### config.mk
export PLATFORM = asap7
export DESIGN_NAME = crp16_mem_arbiter
export DESIGN_NICKNAME = d
export VERILOG_FILES = /design/src/rtl/crp16_mem_arbiter.sv
export SDC_FILE = /design/constraint.sdc
export NUM_CORES = 1
export LEC_CHECK = 0
export BUFFER_PORTS_ARGS = -buffer_cell BUFx2_ASAP7_75t_R
export CAP_MARGIN = 20
export CELL_PAD_IN_SITES_DETAIL_PLACEMENT = 0
export CELL_PAD_IN_SITES_GLOBAL_PLACEMENT = 1
export CORE_MARGIN = 1
export CORE_UTILIZATION = 41
export CORNER = BC
export CTS_BUF_LIST = BUFx4_ASAP7_75t_R BUFx8_ASAP7_75t_R
export DETAILED_ROUTE_END_ITERATION = 8
export PLACE_DENSITY = 0.83
export SLEW_MARGIN = 10
export SYNTH_ARGS = -nofsm -noshare
export SYNTH_HDL_FRONTEND = slang
export SYNTH_SLANG_ARGS = --single-unit
export TNS_END_PERCENT = 100
### constraint.sdc
# times in ps, capacitances in fF
create_clock -name clock -period 227 [get_ports clock]
set_input_delay 45.4 -clock clock [delete_from_list [all_inputs] [get_ports clock]]
set_output_delay 45.4 -clock clock [all_outputs]
set_load 5 [all_outputs]
### src/rtl/crp16_mem_arbiter.sv
// crp16_mem_arbiter: two-master round-robin arbiter sharing one dual_mem port
// Ports: clock, reset (async active-low); m0_*/m1_* requesters (req, wren, addr, wdata in;
// gnt, rvalid, rdata out); mem_address/mem_data/mem_wren registered memory drive; mem_q read data.
module crp16_mem_arbiter #(
  parameter int ADDR_W = 16,
  parameter int DATA_W = 16,
  parameter int READ_LAT = 1
) (
  input  logic              clock,
  input  logic              reset,
  input  logic              m0_req,
  input  logic              m0_wren,
  input  logic [ADDR_W-1:0] m0_addr,
  input  logic [DATA_W-1:0] m0_wdata,
  output logic              m0_gnt,
  output logic              m0_rvalid,
  output logic [DATA_W-1:0] m0_rdata,
  input  logic              m1_req,
  input  logic              m1_wren,
  input  logic [ADDR_W-1:0] m1_addr,
  input  logic [DATA_W-1:0] m1_wdata,
  output logic              m1_gnt,
  output logic              m1_rvalid,
  output logic [DATA_W-1:0] m1_rdata,
  output logic [ADDR_W-1:0] mem_address,
  output logic [DATA_W-1:0] mem_data,
  output logic              mem_wren,
  input  logic [DATA_W-1:0] mem_q
);
  typedef enum logic [1:0] {IDLE, ACCESS, RWAIT} state_t;
  localparam logic [1:0] LAT_M1 = 2'(READ_LAT - 1);
  state_t state, state_nx;
  logic ptr, ptr_nx, win, win_nx, rd, rd_nx, pick;
  logic [1:0] cnt, cnt_nx;
  logic [ADDR_W-1:0] address_nx;
  logic [DATA_W-1:0] data_nx, rdata0_nx, rdata1_nx;
  logic wren_nx, gnt0_nx, gnt1_nx, rvalid0_nx, rvalid1_nx;
  // pick=1 selects master 1; the pointer only matters when both request
  assign pick = (m0_req & m1_req) ? ptr : m1_req;
  always_comb begin
    state_nx = state;
    ptr_nx = ptr;
    win_nx = win;
    rd_nx = rd;
    cnt_nx = cnt;
    address_nx = mem_address;
    data_nx = mem_data;
    wren_nx = mem_wren;
    gnt0_nx = 1'b0;
    gnt1_nx = 1'b0;
    rvalid0_nx = 1'b0;
    rvalid1_nx = 1'b0;
    rdata0_nx = m0_rdata;
    rdata1_nx = m1_rdata;
    case (state)
      IDLE: begin
        wren_nx = 1'b0;
        if (m0_req | m1_req) begin
          state_nx = ACCESS;
          win_nx = pick;
          ptr_nx = ~pick;
          rd_nx = ~(pick ? m1_wren : m0_wren);
          address_nx = pick ? m1_addr : m0_addr;
          data_nx = pick ? m1_wdata : m0_wdata;
          wren_nx = pick ? m1_wren : m0_wren;
          gnt0_nx = ~pick;
          gnt1_nx = pick;
        end
      end
      ACCESS: begin
        wren_nx = 1'b0;
        cnt_nx = LAT_M1;
        state_nx = rd ? RWAIT : IDLE;
      end
      RWAIT: begin
        if (cnt == 2'd0) begin
          state_nx = IDLE;
          rvalid0_nx = ~win;
          rvalid1_nx = win;
          rdata0_nx = win ? m0_rdata : mem_q;
          rdata1_nx = win ? mem_q : m1_rdata;
        end else begin
          cnt_nx = cnt - 2'd1;
        end
      end
      default: state_nx = IDLE;
    endcase
  end
  always_ff @(posedge clock or negedge reset) begin
    if (!reset) begin
      state <= IDLE;
      ptr <= 1'b0;
      win <= 1'b0;
      rd <= 1'b0;
      cnt <= 2'd0;
      mem_address <= '0;
      mem_data <= '0;
      mem_wren <= 1'b0;
      m0_gnt <= 1'b0;
      m1_gnt <= 1'b0;
      m0_rvalid <= 1'b0;
      m1_rvalid <= 1'b0;
      m0_rdata <= '0;
      m1_rdata <= '0;
    end else begin
      state <= state_nx;
      ptr <= ptr_nx;
      win <= win_nx;
      rd <= rd_nx;
      cnt <= cnt_nx;
      mem_address <= address_nx;
      mem_data <= data_nx;
      mem_wren <= wren_nx;
      m0_gnt <= gnt0_nx;
      m1_gnt <= gnt1_nx;
      m0_rvalid <= rvalid0_nx;
      m1_rvalid <= rvalid1_nx;
      m0_rdata <= rdata0_nx;
      m1_rdata <= rdata1_nx;
    end
  end
endmodule

# Yosys cells after proc, flatten, opt, wreduce, memory -nomap -nowiden
# Cells that the tools add are included.
[totals]
output_inout_bits = 69
ff_bits = 76
wordCells = 54
inputBits = 86
[classes]
n_addsub = 1
n_bitwise = 5
reduce_logical = 9
n_mux = 20
eq_ne = 5
[op_table]
columns = ["operator", "n"]
rows = [
  ["$mux 16", 2],
  ["$mux 1", 11],
  ["$mux 2", 4],
  ["$ne 2x2->1 const B", 3],
  ["$pmux 2 s3", 1],
  ["$reduce_and 2->1", 3],
  ["$reduce_and 3->1", 2],
  ["$logic_not 2->1", 2],
  ["$pmux 2 s2", 1],
  ["$reduce_bool 2->1", 2],
  ["$not 1->1", 3],
  ["$eq 2x1->1 const B", 1],
  ["$eq 2x2->1 const B", 1],
  ["$pmux 1 s2", 1],
  ["$sub 2x1->2 const B", 1],
  ["$and 1x1->1", 1],
  ["$or 1x1->1", 1],
]

# Logic depth before layout (Yosys ltp)
# Gate-level depths: netlist (run 1).
[logic_depth]
ltp_word = 5
mapped_depth = 7
mapped_depth_nobuf = 5

# Worst setup path before layout (run 1)
# No wires, ideal clock.
[synth_timing]
path_kind = "flip-flop to flip-flop"
startpoint = "register state[0]"
endpoint = "register mem_data[10]"
arrival_ps = 168.2
period_less_slack_ps = 183.0
path_stages_with_launch = 7
setup_slack_ps = 44.0
path_buffers = 1
setup_ps = 14.9
path_cell_list = "DFFASRHQNx1 > INVx1 > OR3x2 > INVx2 > AND3x4 > BUFx12f > AO221x2"
[synth_via]
elab_chain_cells = 2
[synth_rtl]
columns = ["element", "line_no", "source"]
rows = [
  ["from (decl)", "32", "state_t state, state_nx;"],
  ["from (signal assigned)", "106", "state <= state_nx;"],
  ["$logic_not 2->1", "55", "case (state)"],
  ["$reduce_and 2->1 (no line)", "-", ""],
  ["to (signal assigned)", "112", "mem_data <= data_nx;"],
  ["to (decl)", "26", "output logic [DATA_W-1:0] mem_data,"],
]
# No other way between the ends.
# A chain may end at the register's enable or synchronous reset.

# Worst setup path in the final report (run 1)
[layout_timing]
startpoint = "register state[0]"
endpoint = "register mem_address[9]"
[layout_via]
elab_chain_cells = 2
[layout_rtl]
columns = ["element", "line_no", "source"]
rows = [
  ["$logic_not 2->1", "55", ""],
  ["$reduce_and 2->1 (no line)", "-", ""],
  ["to (signal assigned)", "111", "mem_address <= address_nx;"],
  ["to (decl)", "25", "output logic [ADDR_W-1:0] mem_address,"],
]
# No other way between the ends.

==> results.yml, run 1 <==
status:
  status: "finished, final reports clean"
floorplan:
  die_area_um2: 190
  num_io_pins: 155
  chipHeight_um: 13.8
  core_um2: 136
  fp-row-count: 43
  die_w_um: 13.8
  initial_utilization: 0.418
routing:
  wl_m3_um: 608
  drt-total-wl_mm: 1.33
  first_pass_iters: 4
  drcViolationCount: 0
  antenna_left: 0
  wl_m2_um: 488
  wl_per_cell_um: 1.92
  wl_m4_um: 148
  dr_total_vias: 4592
  first_iter_violations: 111
  vias_per_cell: 6.63
placement:
  place_congestion: 0.541
  io_buffer_count: 154
  dp_slack_ps: 32.3
  hpwl_um: 998
  place_area_um2: 72.6
timing:
  slew_viol_final: 0
  tightest_slew_ps: 92.0
  period_share: 0.916
  rsz0062_at_grt: "no"
  worst_slack_ps: 19.1
  max_freq_mhz: 4810
  clock_skew_ps: 2.77
  hold_violations: 0
  finalSetupTns_ps: 0
  period_needed_ps: 208
  max_slew_margin: 0.712
  setup_viol_count_final: 0
yosys:
  synth_ff_type: "DFFASRHQNx1"
  synth_cell_types: 29
  ys_ff_latch: 76
  synth_top_cells_by_area: "DFFASRHQNx1 51%, OA21x2 7.0%, INVx1 5.8%, OA22x2 4.6%, OAI21x1 3.9%"
  yosysWarnings: 1
  yosysTopAreaCellShare: 0.507
  ys_seq_area_frac: 0.507
  netlist.top_cell.by_area: "DFFASRHQNx1"
  synth_area_um2: 56.9
  async_flop_share: 1.00
  synthCells: 379
  synth_commonest_cells: "76 x DFFASRHQNx1, 76 x INVx1, 39 x OA21x2"
  syn_area_per_cell_um2: 0.150
critical_path:
  startpoint: "state[0]"
  start_kind: "flop"
  cp_max_fo: 34
  reg2reg_to: "mem_address[9]"
  arrival_ps: 241
  crit_required_ps: 260
  r2r_cells: 5
  critical_path_class: "flop to flop"
  r2r_slack_ps: 19
  r2r-start: "state[0]"
  endpoint: "mem_address[9]"
  cp-end-kind: "flop"
cts:
  clockBufferDepth: 2
  h-tree-depth: 3
  cts_buffers: 9
  cts_root_buf: "BUFx4"
  clk_pin_slew_ps: 18
  cts_setup_buffers: 0
  cts_hold_buf: 0
  cts_resized: 0
  tritoncts: "built"
  clock-sinks: 76
  clkLatencyLatePin_ps: 47
pwr:
  p_sw_mw: 1.25
  peakVddDrop_uv: 10400
  clockPowerShare: 0.105
  p_leak_nw: 32.6
  p_seq_frac: 0.325
  p_per_area_nw_per_um2: 39000
  p_sw_frac: 0.433
  p_int_mw: 1.64
  pwr-share-comb: 0.571
global_route:
  grt_pass1_vias: 4389
  grt_pass1_wl_mm: 2.12
  grt_max_degree: 35
  grt_usage: 0.0864
  grt_overflow: 0
min_path:
  hold_class: "primary input to asynchronous set/reset pin"
finish:
  final_util: 0.544
  antenna_cells: 0
  drive_gt1_frac: 0.448
  layout.nets: 688
  fin_area_um2: 74.0
  area_growth_pct: 30.2
flow_run:
  drv_cap: 0
==> cell type report <==
| type | instances | area (µm²) |
|---|---|---|
| Clock inverter | 5 | 0.335 |
| Tap cell | 86 | 2.51 |
| Clock buffer | 11 | 1.12 |
| Timing Repair Buffer | 170 | 12.9 |
| Sequential cell | 76 | 28.8 |
| Fill cell | 785 | 62.0 |
| Inverter | 77 | 3.38 |
| Multi-Input combinational cell | 192 | 21.6 |
| Tie cell | 76 | 3.32 |
==> worst max-delay path, cell delays in order (launching register included) <==
cell         delay (ps)
DFFASRHQNx1          56
INVx1                16
OR3x2                29
INVx2                16
BUFx6f               24
OA22x2               29
==> power groups by stage <==
stage / Sequential, mW / Combinational, mW / Clock (mW)
2_1_floorplan: 0.946 / 1.31 / 0
3_5_place_dp: 0.953 / 1.65 / 0
6_report: 0.937 / 1.65 / 0.302
5_1_grt: 0.948 / 1.72 / 0.324
3_3_place_gp: 0.951 / 1.64 / 0
4_1_cts: 0.938 / 1.65 / 0.308
==> through the flow <==
stage / cells / power [mW] / hold WS (ps)
after floorplan: 454 / 2.26 / 28.5
after global placement: 677 / 2.59 / 38.5
after detailed placement: 677 / 2.60 / 38.6
after CTS: 693 / 2.90 / 6.33
after global routing: 693 / 2.99 / 4.19
final: 693 / 2.89 / 5.23
==> metal layers <==
layer | share of wire | track usage | up-vias
M5 | 0.065 | 0.0447 | 0
M4 | 0.11 | 0.0367 | 103
M7 | 0 | 0 | -
M6 | 0 | 0 | 0
M3 | 0.46 | 0.157 | 334
M1 | - | - | 1694
M2 | 0.37 | 0.191 | 2461
==> logic make-up after synthesis <==
| logic type | Yosys count | synth area share |
|---|---|---|
| AO/OA/AOI/OAI | 125 | 0.257 |
| buffers and inverters | 110 | 0.113 |
| flip-flops | 76 | 0.507 |
| AND/OR/NAND/NOR | 67 | 0.123 |
| other | 1 | 0.000769 |
==> cells in the final DEF, fill, tap and decap left out <==
| cell type | instances |
|---|---|
| AND2x2 | 3 |
| AND3x4 | 1 |
| AND4x1 | 2 |
| AND5x1 | 16 |
| AO21x1 | 16 |
| AO221x1 | 8 |
| AO221x2 | 7 |
| AOI21x1 | 2 |
| BUFx2 | 154 |
| BUFx3 | 11 |
| BUFx4 | 11 |
| BUFx6f | 5 |
| DFFASRHQNx1 | 76 |
| INVx1 | 76 |
| INVx2 | 4 |
| INVx3 | 1 |
| INVx4 | 1 |
| NAND2x1 | 22 |
| NOR2x1 | 2 |
| OA211x2 | 15 |
| OA21x2 | 39 |
| OA22x2 | 18 |
| OAI21x1 | 19 |
| OAI22x1 | 1 |
| OR2x2 | 1 |
| OR3x1 | 2 |
| OR3x2 | 1 |
| OR4x1 | 1 |
| OR5x1 | 16 |
| TIEHIx1 | 76 |
==> flip-flops by register name (all words and copies together), names as in the netlist <==
register / cells
m0_gnt: 1
ptr: 1
m0_rdata: 16
cnt: 2
m1_rvalid: 1
rd: 1
m1_gnt: 1
m1_rdata: 16
win: 1
state: 2
m0_rvalid: 1
mem_address: 16
mem_data: 16
mem_wren: 1
==> worst min-delay path by stage <==
| stage | from | slack [ps] | to |
|---|---|---|---|
| after floorplan | reset | 28 | cnt[0] |
| after global placement | rd | 39 | rd |
| final | reset | 5 | m0_rvalid |
| after detailed placement | rd | 39 | rd |
| after CTS | reset | 6 | m0_rdata[12] |
| after global routing | reset | 4 | m0_rvalid |
Note: power is estimated with default switching activity, not from simulation.
==> run 2: changes to the inputs <==
--- a/config.mk
+++ b/config.mk
@@ -5,16 +5,16 @@
 export SDC_FILE = /design/constraint.sdc
 export NUM_CORES = 1
 export LEC_CHECK = 0
-export BUFFER_PORTS_ARGS = -buffer_cell BUFx2_ASAP7_75t_R
 export CAP_MARGIN = 20
 export CELL_PAD_IN_SITES_DETAIL_PLACEMENT = 0
 export CELL_PAD_IN_SITES_GLOBAL_PLACEMENT = 1
 export CORE_MARGIN = 1
-export CORE_UTILIZATION = 41
+export CORE_UTILIZATION = 44
 export CORNER = BC
 export CTS_BUF_LIST = BUFx4_ASAP7_75t_R BUFx8_ASAP7_75t_R
 export DETAILED_ROUTE_END_ITERATION = 8
-export PLACE_DENSITY = 0.83
+export DONT_BUFFER_PORTS = 1
+export PLACE_DENSITY = 0.74
 export SLEW_MARGIN = 10
 export SYNTH_ARGS = -nofsm -noshare
 export SYNTH_HDL_FRONTEND = slang
==> run 2 against run 1 <==
Compared with the run above: global-route usage decreased by 0.28 points; critical path depth unchanged; largest power group unchanged; combinational power shrank 17%; final area is 14% lower; critical endpoint is now mem_address[14]; wire length decreased by 7.1%; count of clock-buffer cells in the layout grew 1; critical path type unchanged.
==> results.yml, run 2 (same netlist as run 1, synthesis figures left out) <==
routing:
  drt-total-wl_mm: 1.24
  dr_total_vias: 3947
  first_iter_violations: 98
  vias_per_cell: 7.22
  wl_per_cell_um: 2.26
  drcViolationCount: 0
  antenna_left: 0
  first_pass_iters: 4
pwr:
  p_int_mw: 1.46
  p_seq_frac: 0.354
  p_sw_mw: 1.18
  p_sw_frac: 0.446
  p_per_area_nw_per_um2: 41600
  peakVddDrop_uv: 10500
  p_leak_nw: 26.3
  pwr-share-comb: 0.519
  clockPowerShare: 0.127
cts:
  clk_pin_slew_ps: 18
  h-tree-depth: 3
  clockBufferDepth: 2
  cts_hold_buf: 8
  clkLatencyLatePin_ps: 47
  clock-sinks: 76
  tritoncts: "built"
  cts_buffers: 9
  cts_setup_buffers: 0
  cts_root_buf: "BUFx4"
finish:
  drive_gt1_frac: 0.280
  fin_cells: 547
  layout.nets: 546
  most-common-layout-cells: "76 x INVx1, 76 x DFFASRHQNx1, 76 x TIEHIx1, 39 x OA21x2, 22 x NAND2x1"
  fin_area_um2: 63.6
  final_util: 0.507
  antenna_cells: 0
  area_growth_pct: 11.9
critical_path:
  crit_required_ps: 261
  r2r_cells: 5
  reg2reg_to: "mem_address[14]"
  arrival_ps: 239
  cp-end-kind: "flop"
  r2r_slack_ps: 22
  critical_path_class: "flop to flop"
  cp_max_fo: 35
  start_kind: "flop"
  r2r-start: "state[0]"
timing:
  holdWs_ps: 3.62
  max_slew_margin: 0.655
  clock_skew_ps: 2.12
  tightest_slew_ps: 111
  period_needed_ps: 205
  hold_violations: 0
  max_freq_mhz: 4880
  setup_viol_count_final: 0
  rsz0062_at_grt: "no"
  finalSetupTns_ps: 0
  period_share: 0.902
  slew_viol_final: 0
global_route:
  grt_max_degree: 77
  grt_pass1_wl_mm: 1.89
  gr-usage-m4: 0.0426
  grt_usage: 0.0836
  grt_pass1_vias: 3622
  m3_usage: 0.140
  grt_overflow: 0
  grt_use_m2: 0.183
  grt.busiest_layer: "M2"
floorplan:
  fp-row-count: 41
  die_area_um2: 179
  die_w_um: 13.4
  core_um2: 126
  num_io_pins: 155
  chipHeight_um: 13.4
  initial_utilization: 0.453
placement:
  place_congestion: 0.567
  place_area_um2: 60.7
  io_buffer_count: 0
  dp_cells: 516
  hpwl_um: 884
status:
  status: "finished, final reports clean"
flow_run:
  drv_cap: 0
min_path:
  hold_class: "primary input to asynchronous set/reset pin"
## run 2: worst max path at each step
stage | to | from | depth (start not counted) | slack, ps
4_1_cts | m1_rdata[7] | state[0] | 3 | 28
3_5_place_dp | m1_rdata[9] | state[0] | 3 | 30
5_1_grt | mem_address[13] | state[0] | 6 | 18
3_3_place_gp | m1_rdata[11] | state[0] | 3 | 33
6_report | mem_address[14] | state[0] | 5 | 22
2_1_floorplan | mem_data[10] | state[0] | 6 | 44
## run 2: cell type report
class | instances | area (µm²)
Tie cell | 76 | 3.32
Clock buffer | 12 | 1.44
Clock inverter | 4 | 0.262
Inverter | 77 | 3.38
Tap cell | 82 | 2.39
Timing Repair Buffer | 28 | 2.39
Sequential cell | 76 | 28.8
Multi-Input combinational cell | 192 | 21.6
Fill cell | 713 | 61.9
## run 2: power groups by stage
stage	sequential [mW]	combinational [mW]	clock, mW
2_1_floorplan	0.946	1.31	0
3_3_place_gp	0.951	1.35	0
6_report	0.936	1.37	0.335
3_5_place_dp	0.952	1.36	0
4_1_cts	0.937	1.38	0.343
5_1_grt	0.947	1.43	0.357
## run 2: critical path, cell delays in order, from the launching register on
cell	delay [ps]
DFFASRHQNx1	56
INVx1	16
OR3x2	29
INVx2	19
BUFx6f	29
OA22x2	26
## run 2: routing by layer
metal	up-vias	routed length [µm]
M1	1410	-
M3	319	515
M6	0	0
M2	2112	431
M7	-	0
M5	0	125
M4	106	165
## run 2: metrics by stage
stage          total power [mW]  worst slack (ps)
2_1_floorplan              2.26              44.0
3_3_place_gp               2.30              32.9
3_5_place_dp               2.31              30.3
4_1_cts                    2.65              27.9
5_1_grt                    2.73              17.8
6_report                   2.64              22.2
==> run 3: changes to the inputs <==
--- a/config.mk
+++ b/config.mk
@@ -8,6 +8,7 @@
 export CAP_MARGIN = 20
 export CELL_PAD_IN_SITES_DETAIL_PLACEMENT = 0
 export CELL_PAD_IN_SITES_GLOBAL_PLACEMENT = 1
+export CORE_ASPECT_RATIO = 0.8
 export CORE_MARGIN = 1
 export CORE_UTILIZATION = 44
 export CORNER = BC
==> constraint.sdc (replaced) <==
# times in ps, capacitances in fF
create_clock -name clock -period 227 [get_ports clock]
set_input_delay 45.4 -clock clock [delete_from_list [all_inputs] [get_ports clock]]
set_output_delay 45.4 -clock clock [all_outputs]
set_load 2 [all_outputs]
==> run 3 against run 2 <==
Compared with the run above: register-to-register slack better by 12 ps; sequential cell count unchanged; critical path depth unchanged; global-route usage up 0.28 points; final area up 0.25%; final cell count down 0.91%; count of clock-buffer cells in the layout down 1; via count up 1.4%; worst setup slack better by 12 ps; sequential power down 0.4%; power down 8.9%; clock power down 3%.
==> results.yml, run 3 (same netlist as run 1, synthesis figures left out) <==
pwr:
  p_leak_nw: 26.7
  p_total_mw: 2.41
  p_per_area_nw_per_um2: 37800
  peakVddDrop_uv: 7980
timing:
  worst_slack_ps: 33.8
  finalSetupTns_ps: 0
  holdWs_ps: 5.39
  slew_viol_final: 0
  period_share: 0.851
  max_slew_margin: 0.569
  hold_violations: 0
  clock_skew_ps: 3.48
  period_needed_ps: 193
  setup_viol_count_final: 0
  rsz0062_at_grt: "no"
  max_freq_mhz: 5180
  tightest_slew_ps: 138
floorplan:
  die_area_um2: 179
  core_um2: 126
  die_w_um: 14.7
  fp-row-count: 37
  chipHeight_um: 12.2
  num_io_pins: 155
  initial_utilization: 0.450
critical_path:
  r2r_slack_ps: 34
  r2r_cells: 5
  cp-end-kind: "flop"
  cp_max_fo: 37
  critical_path_class: "flop to flop"
  start_kind: "flop"
  endpoint: "mem_address[9]"
  reg2reg_to: "mem_address[9]"
  arrival_ps: 227
  startpoint: "state[0]"
  crit_required_ps: 261
  r2r-start: "state[0]"
placement:
  dp_slack_ps: 45.2
  dp_cells: 510
  place_congestion: 0.561
  hpwl_um: 908
  io_buffer_count: 0
  place_area_um2: 60.9
flow_run:
  drv_cap: 0
routing:
  wl_m3_um: 518
  drt-total-wl_mm: 1.26
  wl_m4_um: 195
  first_pass_iters: 3
  dr_total_vias: 4004
  wl_per_cell_um: 2.33
  wl_m2_um: 448
  vias_per_cell: 7.39
  drcViolationCount: 0
  first_iter_violations: 95
  antenna_left: 0
global_route:
  grt_pass1_wl_mm: 1.92
  grt_usage: 0.0864
  grt_max_degree: 77
  grt_pass1_vias: 3597
  grt_overflow: 0
cts:
  tritoncts: "built"
  cts_setup_buffers: 0
  clockBufferDepth: 2
  cts_buffers: 9
  h-tree-depth: 3
  cts_root_buf: "BUFx4"
  cts_hold_buf: 15
  clkLatencyLatePin_ps: 48
  clock-sinks: 76
  clk_pin_slew_ps: 19
status:
  status: "finished, final reports clean"
finish:
  area_growth_pct: 12.2
  drive_gt1_frac: 0.284
  layout.nets: 549
  most-common-layout-cells: "76 x INVx1, 76 x DFFASRHQNx1, 76 x TIEHIx1, 39 x OA21x2, 22 x NAND2x1"
  antenna_cells: 0
  fin_cells: 542
  final_util: 0.505
  fin_area_um2: 63.8
min_path:
  hold_class: "primary input to flop"
==> run 3: cell types whose count changed in the layout (fill, tap and decap cells not counted) <==
| cell | delta |
|---|---|
| BUFx8 | -2 |
| BUFx6f | +4 |
| INVx5 | +2 |
| BUFx3 | -2 |
| BUFx2 | +1 |
| INVx2 | -2 |
| INVx3 | +1 |
| BUFx4 | +1 |
==> run 3: worst min path at each step <==
stage	startpoint	to	slack [ps]	cells after the start
finish	m1_wren	rd	5	3
global route	m0_wren	rd	1	2
CTS	m1_wren	rd	3	3
detailed placement	reset	m1_rvalid	32	0
global placement	reset	m1_rdata[10]	32	0
floorplan	reset	cnt[0]	28	0
==> run 3: area by class of cell <==
class                   instances  area, µm²
clock buffers                  11       1.20
clock inverters                 5      0.423
fillers                       643       62.5
inverters                      77       3.38
multi-input cells             192       21.6
flip-flops and latches         76       28.8
well taps                      74       2.16
tie cells                      76       3.32
repair buffers                 31       2.87
==> run 3: power by group <==
group | internal (mW) | total [mW] | switching, mW
clock network | 0.139 | 0.326 | 0.187
registers | 0.852 | 0.932 | 0.0801
logic | 0.465 | 1.15 | 0.685
total | 1.46 | 2.41 | 0.953
==> run 3: layer usage <==
| layer | global-route usage | part of all wire |
|---|---|---|
| M3 | 0.144 | 0.41 |
| M2 | 0.191 | 0.35 |
| M6 | 0 | 0 |
| M7 | 0 | 0 |
| M4 | 0.0573 | 0.15 |
| M5 | 0.0420 | 0.080 |
==> run 3: worst max-delay path: stages, from the launching register on <==
cell,delay (ps)
DFFASRHQNx1,44
INVx1,11
OR3x2,27
INVx2,19
BUFx6f,28
OA22x2,28
